$ cat config.mk
export PLATFORM = ihp-sg13g2
export DESIGN_NAME = tohost_monitor
export DESIGN_NICKNAME = d
export VERILOG_FILES = /design/src/rtl/tohost_pkg.sv /design/src/rtl/tohost_char_fifo.sv /design/src/rtl/tohost_monitor.sv
export SDC_FILE = /design/constraint.sdc
export NUM_CORES = 1
export LEC_CHECK = 0
export BUFFER_PORTS_ARGS = -buffer_cell sg13g2_buf_2
export CAP_MARGIN = 20
export CORE_MARGIN = 24
export CORE_UTILIZATION = 58
export CTS_CLUSTER_SIZE = 8
export DETAILED_ROUTE_END_ITERATION = 8
export PLACE_DENSITY_LB_ADDON = 0.1
export SLEW_MARGIN = 20
export SYNTH_ARGS = -nofsm -noshare
export SYNTH_HDL_FRONTEND = slang
export SYNTH_SLANG_ARGS = --single-unit
$ cat constraint.sdc
create_clock -name clk -period 1.5 [get_ports clk]
set_input_delay 0 -clock clk [delete_from_list [all_inputs] [get_ports clk]]
set_output_delay 0 -clock clk [all_outputs]
set_load 0.03 [all_outputs]
$ cat src/rtl/tohost_pkg.sv
// Shared types and constants for the tohost monitor: run-state encoding,
// the riscv-tests pass word and the default console-character tag.
package tohost_pkg;

    typedef enum logic [1:0] {
        ST_RUN     = 2'd0,
        ST_PASS    = 2'd1,
        ST_FAIL    = 2'd2,
        ST_TIMEOUT = 2'd3
    } tohost_state_t;

    localparam logic [31:0] TOHOST_PASS      = 32'h0000_0001;
    localparam logic [15:0] CHAR_TAG_DEFAULT = 16'h0101;

endpackage

$ cat src/rtl/tohost_char_fifo.sv
// Synchronous FIFO for console characters. Extra pointer MSB distinguishes
// full from empty; head reads as zero while the FIFO is empty.
module tohost_char_fifo #(
    parameter int WIDTH = 8,
    parameter int DEPTH = 8
) (
    input  logic             clk,
    input  logic             rst,
    input  logic             push,
    input  logic [WIDTH-1:0] push_data,
    output logic             full,
    input  logic             pop,
    output logic             empty,
    output logic [WIDTH-1:0] head
);

    localparam int AW = $clog2(DEPTH);

    logic [AW:0]      wr_ptr;
    logic [AW:0]      rd_ptr;
    logic [WIDTH-1:0] mem [DEPTH];
    logic             do_push;
    logic             do_pop;

    assign empty = (wr_ptr == rd_ptr);
    assign full  = (wr_ptr[AW] != rd_ptr[AW]) && (wr_ptr[AW-1:0] == rd_ptr[AW-1:0]);

    // A pop in the same cycle frees the slot, so a push into a full FIFO is still taken.
    assign do_pop  = pop && !empty;
    assign do_push = push && (!full || do_pop);

    assign head = empty ? '0 : mem[rd_ptr[AW-1:0]];

    always_ff @(posedge clk) begin
        if (rst) begin
            wr_ptr <= '0;
            rd_ptr <= '0;
        end else begin
            if (do_push) wr_ptr <= wr_ptr + 1'b1;
            if (do_pop)  rd_ptr <= rd_ptr + 1'b1;
        end
    end

    always_ff @(posedge clk) begin
        if (do_push) mem[wr_ptr[AW-1:0]] <= push_data;
    end

endmodule

$ cat src/rtl/tohost_monitor.sv
// Decodes the riscv-tests tohost word into sticky pass/fail/timeout status,
// counts run cycles, and queues console characters for a valid/ready consumer.
module tohost_monitor
    import tohost_pkg::*;
#(
    parameter logic [31:0] TIMEOUT_CYCLES = 32'd1000000,
    parameter int          CHAR_DEPTH     = 8,
    parameter logic [15:0] CHAR_TAG       = CHAR_TAG_DEFAULT
) (
    input  logic          clk,
    input  logic          rst,
    input  logic [31:0]   tohost_csr,
    output logic          done,
    output logic          pass,
    output logic          fail,
    output logic [30:0]   fail_code,
    output logic          timeout,
    output logic [31:0]   cycles,
    output logic          char_valid,
    output logic [7:0]    char_data,
    input  logic          char_ready,
    output logic          char_overflow,
    output tohost_state_t state_dbg
);

    tohost_state_t state;
    tohost_state_t state_nx;
    logic [31:0]   prev;
    logic          ev;
    logic          running;
    logic          is_pass;
    logic          is_fail;
    logic          is_char;
    logic          wd_hit;
    logic          fifo_full;
    logic          fifo_empty;
    logic          char_pop;

    // A stalled pipeline repeats the same word; only a change to a nonzero value is an event.
    assign ev      = (tohost_csr != 32'd0) && (tohost_csr != prev);
    assign running = (state == ST_RUN);
    assign is_pass = ev && running && (tohost_csr == TOHOST_PASS);
    assign is_fail = ev && running && tohost_csr[0] && (tohost_csr != TOHOST_PASS);
    assign is_char = ev && running && !tohost_csr[0] && (tohost_csr[31:16] == CHAR_TAG);
    assign wd_hit  = (TIMEOUT_CYCLES != 32'd0) && (cycles == TIMEOUT_CYCLES);

    always_comb begin
        state_nx = state;
        case (state)
            ST_RUN: begin
                if (is_pass)      state_nx = ST_PASS;
                else if (is_fail) state_nx = ST_FAIL;
                else if (wd_hit)  state_nx = ST_TIMEOUT;
            end
            default: state_nx = state;
        endcase
    end

    always_ff @(posedge clk) begin
        if (rst) begin
            state         <= ST_RUN;
            prev          <= '0;
            cycles        <= '0;
            fail_code     <= '0;
            char_overflow <= 1'b0;
        end else begin
            state <= state_nx;
            prev  <= tohost_csr;
            if (running && (cycles != 32'hFFFF_FFFF)) cycles <= cycles + 32'd1;
            if (is_fail) fail_code <= tohost_csr[31:1];
            if (is_char && fifo_full && !char_pop) char_overflow <= 1'b1;
        end
    end

    assign done      = (state != ST_RUN);
    assign pass      = (state == ST_PASS);
    assign fail      = (state == ST_FAIL);
    assign timeout   = (state == ST_TIMEOUT);
    assign state_dbg = state;

    // Drain handshake: char_data is the head whenever char_valid is high and is
    // consumed on any edge where char_valid && char_ready; it holds otherwise.
    assign char_valid = !fifo_empty;
    assign char_pop   = char_valid && char_ready;

    tohost_char_fifo #(
        .WIDTH (8),
        .DEPTH (CHAR_DEPTH)
    ) u_char_fifo (
        .clk       (clk),
        .rst       (rst),
        .push      (is_char),
        .push_data (tohost_csr[15:8]),
        .full      (fifo_full),
        .pop       (char_pop),
        .empty     (fifo_empty),
        .head      (char_data)
    );

endmodule

==> results of run 1 <==
## sequential cells by signal (all words and copies together), names as in the netlist, named ones only
name / cells
u_char_fifo.wr_ptr: 4
state_dbg: 2
u_char_fifo.mem: 64
prev: 32
u_char_fifo.rd_ptr: 4
char_overflow: 1
fail_code: 31
cycles: 32
## layout by cell type, fill, tap and decap left out, drive strengths merged
cell,count
xnor2,41
or4,2
nand3,26
xor2,29
inv,21
dlygate4sd2,2
mux4,16
and4,1
nand2,21
dlygate4sd3,37
nand2b,8
and3,9
and2,8
a21o,3
nor2,54
or3,1
nor4,18
a221oi,1
o21ai,1
or2,2
nor2b,70
a21oi,16
nand4,31
nor3,3
buf,253
mux2,97
dfrbpq,173
tiehi,173
## tightest hold or removal path: stages
cell and delay (ns):
buf_2 0.09, buf_1 0.17, mux2_1 0.14
## worst min path at each step
stage | start | end | slack (ns) | depth (start not counted)
after global placement | tohost_csr[4] | prev[4] | 0.19 | 2
after global routing | tohost_csr[9] | u_char_fifo.mem[4][1] | 0.08 | 3
after CTS | tohost_csr[9] | u_char_fifo.mem[4][1] | 0.07 | 3
final | tohost_csr[9] | u_char_fifo.mem[4][1] | 0.07 | 3
after floorplan | tohost_csr[0] | prev[0] | 0.09 | 1
after detailed placement | tohost_csr[7] | prev[7] | 0.20 | 2
## metrics by stage
stage	hold WS (ns)	utilization, %
after CTS	0.0663	79.8
after floorplan	0.0901	-
after global routing	0.0810	80.3
after detailed placement	0.195	70.9
after global placement	0.191	70.9
final	0.0699	80.3
## power breakdown
group          total (mW)  switching, mW  internal [mW]
Clock                4.69           1.51           3.19
Sequential           6.44         0.0456           6.40
Combinational       0.716          0.383          0.333
Total                11.9           1.93           9.92
## per-layer routing
metal / track usage [%] / part of all wire [%]
Metal2: 23.4 / 55
Metal3: 14.4 / 43
Metal4: 0.175 / 2.1
Metal5: 0 / 0
## what timing repair did
action,CTS,global route
endpoints found under the setup margin,100,83
setup buffers,1,6
hold buffers,37,2
hold endpoints to repair,68,2
pin swaps,4,3
gates resized for setup,4,9
## cell families after synthesis
logic type	count (synthesis)	share of synthesized area (%)
other	1	0.0486
buffers and inverters	58	3.28
XOR/XNOR	70	6.81
AO/OA/AOI/OAI	21	1.39
multiplexers	113	15.9
AND/OR/NAND/NOR	254	15.8
flip-flops	173	56.8
## layout make-up
class / instances / area, µm²
Tie cell: 173 / 1260
Clock buffer: 49 / 1500
Multi-Input combinational cell: 458 / 6010
Fill cell: 933 / 4910
Inverter: 8 / 43.5
Clock inverter: 13 / 70.8
Timing Repair Buffer: 243 / 2580
Sequential cell: 173 / 8480
==> run_results.csv, run 1 <==
group,metric,value,unit
placed_design,dp_slack,-0.102,ns
route,first_pass_iters,5,
job,maxCapViolCount,0,
clock_tree,clk_pin_slew_worst_paths,0.03,ns
yosys,synthFlopType,"dfrbpq_1",
yosys,synth-seq-cells,173,
worst_setup_path,critPathRequiredTime,1.75,ns
worst_setup_path,reg2reg_to,"u_char_fifo.mem[7][6]",
route,drt_iter0_markers,300,
power_and_ir_drop,vdd.ir_drop.worst,4.54,mV
floorplanning,initial_core_util,60.1,%
worst_setup_path,cp_num_cells,8,
route,detail-route-antenna-nets,0,
route,drt-metal2-wl,16300,µm
sta,finalSetupTns,-0.163,ns
yosys,syn-cell-area,0.0149,mm²
sta,post-route-period-util,102,%
sta,fin_skew,0.00541,ns
worst_setup_path,crit_arrival,1.77,ns
floorplanning,fp-row-count,41,
sta,setup_viol_count_final,18,
power_and_ir_drop,total_power,11.9,mW
placed_design,hpwl,22100,µm
worst_setup_path,crit_path_start_kind,"register",
global_routing,track_usage,9.22,%
worst_setup_path,worst_path_max_delay_cell,"nand4_1",
sta,clock.fmax,655,MHz
route,drt-vias-per-instance,5.42,
floorplanning,n_tap_cell,0,
clock_tree,clk_latency,0.37,ns
floorplanning,die_w,208,µm
worst_setup_path,worst-r2r-setup-slack,-0.03,ns
worst_setup_path,max_stage_delay,0.22,ns
worst_setup_path,rr_worst_depth,8,
placed_design,placed_cells,1011,
global_routing,grt_pass1_vias,6476,
floorplanning,ios,114,
final_layout,stdcell_count,1117,
sta,min_period,1.53,ns
global_routing,antenna_found_initial,0,
yosys,yosys_warnings,1,
clock_tree,cts_tree,"built",
worst_setup_path,cp-startpoint,"prev[11]",
worst_setup_path,cp_top_family,"simple AND/OR/NAND/NOR gates",
sta,drv_fanout,1,
placed_design,numPortBuffers,113,
yosys,ys_top_cells_by_count,"173 x dfrbpq_1, 97 x mux2_1, 70 x nor2b_1",
yosys,syn_inst,690,
sta,maxSlewViolCount,0,
worst_setup_path,crit_buf_inv,2,
route,wl_metal3,12500,µm
yosys,yosysTopAreaCell,"dfrbpq_1",
final_layout,final_nets,1141,
yosys,yosysSeqAreaShare,56.8,%
hold_path,hold_path.class,"input port to register",
sta,postLayoutSetupSlackWorst,-0.0256,ns
yosys,synth_most_common_cell,"dfrbpq_1",
floorplanning,core_area,0.0248,mm²
worst_setup_path,endpoint,"u_char_fifo.mem[7][6]",
yosys,synth.distinct_cells,31,
worst_setup_path,r2r-start,"prev[11]",
sta,hold_violations,0,
sta,slew_headroom,89.4,%
power_and_ir_drop,cellLeakagePower,462,nW
status,outcome,"finished, violations left",
global_routing,grt_pass1_wl,45700,µm
clock_tree,cts_num_sinks,173,
route,drc,0,
final_layout,syn_to_final_growth,33.6,%
sta,rsz0062_at_grt,"true",
worst_setup_path,critPathMaxFanout,8,
worst_setup_path,cp_cell_sequence,"xnor2_1 -> nand4_1 -> nor4_2 -> a221oi_1 -> buf_2 -> nand3_1 -> buf_8 -> mux2_1",
placed_design,gp_congestion,0.544,
clock_tree,numCtsBuffers,49,
clock_tree,h-tree-depth,5,
final_layout,stdcell_area,0.0199,mm²
placed_design,post_dp_cell_area,0.0176,mm²
worst_setup_path,crit_path_end_kind,"register",
global_routing,grt_overflow,0,
route,wl_metal4,603,µm
floorplanning,chipHeight,208,µm
route,routed_wl,29400,µm
yosys,synth.area.top_cells,"dfrbpq_1 57%, mux2_1 12%, nor2b_1 4.3%",
yosys,synth_top_cell_area_share,56.8,%
final_layout,drive_gt1_share,17.5,%
floorplanning,dieArea,0.0434,mm²
clock_tree,root_buffer,"buf_8",
sta,worst_pin_slew,0.266,ns
power_and_ir_drop,p_per_area,594,mW/mm²
yosys,avgSynthCellArea,21.6,µm²
clock_tree,cts.path.max_buffers,3,
route,num_vias,6052,
worst_setup_path,critical_path_class,"register to register",
global_routing,grt_max_degree,17,
route,post_drt_wl_per_cell,26.3,µm
status,violations,"max-fanout violations, negative setup slack",
final_layout,antenna_cells,0,
(Power assumes the default switching activity.)
==> run 2: changes to the inputs <==
- CELL_PAD_IN_SITES_DETAIL_PLACEMENT: unset -> 0
- CELL_PAD_IN_SITES_GLOBAL_PLACEMENT: unset -> 2
- CORE_ASPECT_RATIO: unset -> 1.4
- CORE_UTILIZATION: 58 -> 41
- RECOVER_POWER: unset -> 50
==> run_results.csv, run 2 (synthesis results as in run 1) <==
group,metric,value,unit
status,outcome,"finished, violations left",
status,violations,"max-fanout violations, negative setup slack",
placed_design,hpwl,23900,µm
final_layout,fin_util,56.4,%
sta,worst_pin_slew,0.273,ns
sta,fin_skew,0.00756,ns
worst_setup_path,crit_path_start_kind,"register",
global_routing,grt_pass1_wl,46300,µm
route,drt_iter0_markers,327,
power_and_ir_drop,cellLeakagePower,1110,nW
worst_setup_path,crit_path_end_kind,"register",
worst_setup_path,cp_cell_sequence,"xnor2_1 -> nand4_1 -> buf_2 -> nor4_2 -> a221oi_1 -> buf_8 -> buf_8 -> nand3_1 -> buf_8 -> mux2_1",
power_and_ir_drop,p_per_area,589,mW/mm²
global_routing,antenna_found_initial,0,
worst_setup_path,critical_path_class,"register to register",
sta,hold_violations,0,
hold_path,hold_path.class,"input port to register",
global_routing,grt_overflow,0,
placed_design,numPortBuffers,113,
clock_tree,h-tree-depth,5,
placed_design,dp_slack,-0.0928,ns
worst_setup_path,critPathRequiredTime,1.75,ns
floorplanning,ios,114,
hold_path,hold_path_depth,3,
final_layout,layout_common_cells,"173 x tiehi, 172 x dfrbpq_1, 139 x buf_1",
sta,setup_viol_count_final,11,
clock_tree,cts.path.max_buffers,3,
floorplanning,initial_core_util,41.6,%
floorplanning,die_w,209,µm
worst_setup_path,worst_path_max_delay_cell,"dfrbpq_1",
floorplanning,core_area,0.0359,mm²
route,first_pass_iters,4,
route,drt-vias-per-instance,5.30,
clock_tree,cts_num_sinks,173,
route,drc,0,
sta,drv_fanout,1,
placed_design,gp_congestion,0.529,
final_layout,antenna_cells,0,
sta,min_period,1.51,ns
route,routed_wl,30500,µm
clock_tree,cts_tree,"built",
route,detail-route-antenna-nets,0,
global_routing,grt_pass1_vias,6429,
clock_tree,clk_latency,0.37,ns
global_routing,grt_max_degree,17,
sta,postLayoutSetupSlackWorst,-0.00956,ns
clock_tree,root_buffer,"buf_8",
worst_setup_path,critPathMaxFanout,8,
sta,slew_headroom,89.1,%
floorplanning,n_tap_cell,0,
worst_setup_path,crit_arrival,1.76,ns
route,num_vias,6049,
final_layout,mostFrequentLayoutCell,"tiehi",
floorplanning,fp-row-count,59,
floorplanning,chipHeight,274,µm
route,post_drt_wl_per_cell,26.7,µm
global_routing,track_usage,7.04,%
final_layout,final_nets,1165,
worst_setup_path,rr_worst_depth,10,
job,maxCapViolCount,0,
worst_setup_path,crit_top_cell,"buf_8",
sta,post-route-period-util,101,%
sta,maxSlewViolCount,0,
clock_tree,clk_pin_slew_worst_paths,0.03,ns
final_layout,largest_reg_flops,64,
sta,clock.fmax,662,MHz
final_layout,drive_gt1_share,13.1,%
clock_tree,numCtsBuffers,49,
worst_setup_path,max_stage_delay,0.18,ns
power_and_ir_drop,vdd.ir_drop.worst,6.86,mV
final_layout,syn_to_final_growth,35.5,%
floorplanning,dieArea,0.0573,mm²
sta,rsz0062_at_grt,"true",
run 2: cell count changes in the layout (fill, tap and decap cells not counted), sizes merged:
cell         change
buf             +21
dlygate4sd3      +5
dlygate4sd2      -2
run 2: repair_timing:
action | in CTS | in global routing
hold buffers | 42 | 0
hold endpoints to repair | 69 | 0
pin swaps | 2 | 11
endpoints found under the setup margin | 90 | 117
gates resized for setup | 2 | 16
setup buffers | 0 | 11
run 2: metal layers:
metal   wire, µm  GRT usage, %
Metal4       519             0
Metal3     12100          10.1
Metal2     17800          19.1
Metal5         0             0
run 2: cell type report:
class                   instances  area [µm²]
fillers                      1921       15600
flip-flops and latches        173        8480
multi-input cells             458        6020
repair buffers                267        2850
clock buffers                  49        1500
tie cells                     173        1260
clock inverters                13        70.8
inverters                       8        43.5
run 2: through the flow:
| step | TNS [ns] | cell area (µm²) | instances | hold WS, ns | power, mW |
|---|---|---|---|---|---|
| after floorplan | 0 | 16200 | 862 | 0.0901 | 6.88 |
| after global placement | -5.06 | 17800 | 1026 | 0.193 | 7.15 |
| after detailed placement | -4.21 | 17800 | 1026 | 0.202 | 7.16 |
| after CTS | -0.00775 | 20100 | 1130 | 0.176 | 12.0 |
| after global routing | -4.82 | 20200 | 1141 | 0.186 | 12.2 |
| final | -0.0420 | 20200 | 1141 | 0.199 | 11.9 |
run 2: power by group:
group	total (mW)	internal [mW]	switching, mW
Combinational	0.758	0.367	0.391
Sequential	6.44	6.39	0.0470
Clock	4.70	3.19	1.51
run 2: path summary, 6_finish.rpt:
check | startpoint | to | slack, ns
hold reg to reg | char_overflow | char_overflow | 0.31
setup reg to reg | prev[15] | u_char_fifo.mem[5][0] | -0.01
setup / recovery | prev[15] | u_char_fifo.mem[5][0] | -0.01
hold / removal | tohost_csr[0] | prev[0] | 0.20
run 2: worst max-delay path, delay by kind of cell (launching register included):
family | cells | cell delay [ns]
AOI/OAI and AO/OA | 1 | 0.15
DFF | 1 | 0.18
muxes | 1 | 0.16
and+or+nand+nor | 3 | 0.35
xor gates and xnor gates | 1 | 0.12
buffers and inverters | 4 | 0.42
==> run 3: changes to the inputs <==
- CORE_UTILIZATION: 41 -> 30
==> run_results.csv, run 3 (synthesis results as in run 1) <==
group,metric,value,unit
status,outcome,"finished, violations left",
status,violations,"max-fanout violations, negative setup slack",
sta,setup_viol_count_final,32,
power_and_ir_drop,vdd.ir_drop.worst,10.7,mV
route,post_drt_wl_per_cell,28.7,µm
sta,rsz0062_at_grt,"true",
global_routing,grt_pass1_wl,49500,µm
final_layout,layout_common_cells,"173 x dfrbpq_1, 173 x tiehi, 117 x buf_1",
placed_design,gp_congestion,0.497,
sta,post-route-period-util,101,%
clock_tree,h-tree-depth,5,
worst_setup_path,critPathMaxFanout,8,
floorplanning,chipHeight,312,µm
route,drt-metal2-wl,18400,µm
worst_setup_path,crit_path_end_kind,"register",
hold_path,hold_path.class,"input port to register",
sta,maxSlewViolCount,0,
route,drt_iter0_markers,168,
route,first_pass_iters,4,
route,top_layer,"Metal4",
final_layout,largest_reg_flops,64,
worst_setup_path,cp_top_family,"simple AND/OR/NAND/NOR gates",
clock_tree,cts_tree,"built",
clock_tree,numCtsBuffers,49,
sta,hold_ws,0.166,ns
power_and_ir_drop,p_per_area,591,mW/mm²
final_layout,drive_gt1_share,14.6,%
route,drt-vias-per-instance,5.11,
worst_setup_path,critPathRequiredTime,1.75,ns
worst_setup_path,worst_path_max_delay_cell,"nor4_2",
floorplanning,core_area,0.0491,mm²
global_routing,track_usage,6.04,%
sta,hold_violations,0,
global_routing,grt_max_degree,17,
floorplanning,die_w,237,µm
job,maxCapViolCount,0,
global_routing,antenna_found_initial,0,
route,wl_metal3,14300,µm
clock_tree,cts.path.max_buffers,3,
final_layout,final_nets,1165,
final_layout,syn_to_final_growth,35.3,%
sta,clock.fmax,658,MHz
sta,worst_pin_slew,0.240,ns
clock_tree,root_buffer,"buf_8",
global_routing,grt_pass1_vias,6696,
floorplanning,ios,114,
sta,fin_skew,0.00901,ns
worst_setup_path,critical_path_class,"register to register",
route,detail-route-antenna-nets,0,
worst_setup_path,crit_buf_inv,3,
sta,slew_headroom,90.4,%
floorplanning,dieArea,0.0738,mm²
route,drc,0,
worst_setup_path,max_stage_delay,0.23,ns
sta,min_period,1.52,ns
sta,drv_fanout,1,
global_routing,grt_overflow,0,
worst_setup_path,crit_arrival,1.78,ns
route,wl_metal4,144,µm
clock_tree,cts_num_sinks,173,
placed_design,numPortBuffers,113,
route,routed_wl,32800,µm
placed_design,dp_slack,-0.188,ns
floorplanning,fp-row-count,69,
power_and_ir_drop,cellLeakagePower,1910,nW
final_layout,antenna_cells,0,
placed_design,hpwl,25500,µm
floorplanning,initial_core_util,30.4,%
worst_setup_path,cp_cell_sequence,"xnor2_1 -> nand4_1 -> nor4_2 -> a221oi_1 -> buf_4 -> buf_2 -> nand3_1 -> buf_8 -> mux2_1",
power_and_ir_drop,total_power,11.9,mW
clock_tree,clk_pin_slew_worst_paths,0.03,ns
worst_setup_path,crit_path_start_kind,"register",
clock_tree,clk_latency,0.38,ns
route,num_vias,5827,
floorplanning,n_tap_cell,0,
sta,postLayoutSetupSlackWorst,-0.0208,ns
## run 3: final timing paths
path	from	end	slack (ns)	cells past startpoint
max	prev[6]	u_char_fifo.mem[1][6]	-0.02	9
min	tohost_csr[22]	char_overflow	0.17	8
max reg2reg	prev[6]	u_char_fifo.mem[1][6]	-0.02	9
min reg2reg	char_overflow	char_overflow	0.29	2
## run 3: worst reg2reg max path, delay by kind of cell, from the launching register on
family          cells  stage delay, ns
simple gates        3            0.46
buf+inv             3            0.30
flops               1            0.18
xor+xnor            1            0.16
mux                 1            0.16
compound gates      1            0.14
## run 3: repair_timing
item	4_1_cts	5_1_grt
gates resized for setup	9	11
setup buffers	4	1
endpoints found under the setup margin	105	118
hold buffers	45	0
endpoints found under the hold margin	67	0
pin swaps	7	7
## run 3: layout make-up
| type | count | area (µm²) |
|---|---|---|
| Clock buffer | 49 | 1500 |
| Clock inverter | 13 | 70.8 |
| Fill cell | 3063 | 28900 |
| Inverter | 8 | 43.5 |
| Multi-Input combinational cell | 458 | 6000 |
| Sequential cell | 173 | 8480 |
| Tie cell | 173 | 1260 |
| Timing Repair Buffer | 267 | 2830 |
## run 3: metal layers
layer,track usage (%),vias up
Metal1,-,3255
Metal2,15.1,2548
Metal3,9.58,24
Metal4,0,0
Metal5,0,-
## run 3: power breakdown
part	total, mW	switching (mW)	internal (mW)
Combinational	0.735	0.385	0.350
Clock	4.75	1.56	3.19
Sequential	6.44	0.0438	6.39
Total	11.9	1.99	9.93
## run 3: through the flow
stage | instance area [µm²] | instances | TNS, ns | utilization (%)
after detailed placement | 17800 | 1030 | -12.08 | 36.3
after CTS | 20200 | 1140 | -4.28 | 41.2
final | 20200 | 1141 | -0.475 | 41.1
after floorplan | 16200 | 862 | 0 | -
after global placement | 17800 | 1030 | -12.84 | 36.3
after global routing | 20200 | 1141 | -14.67 | 41.1
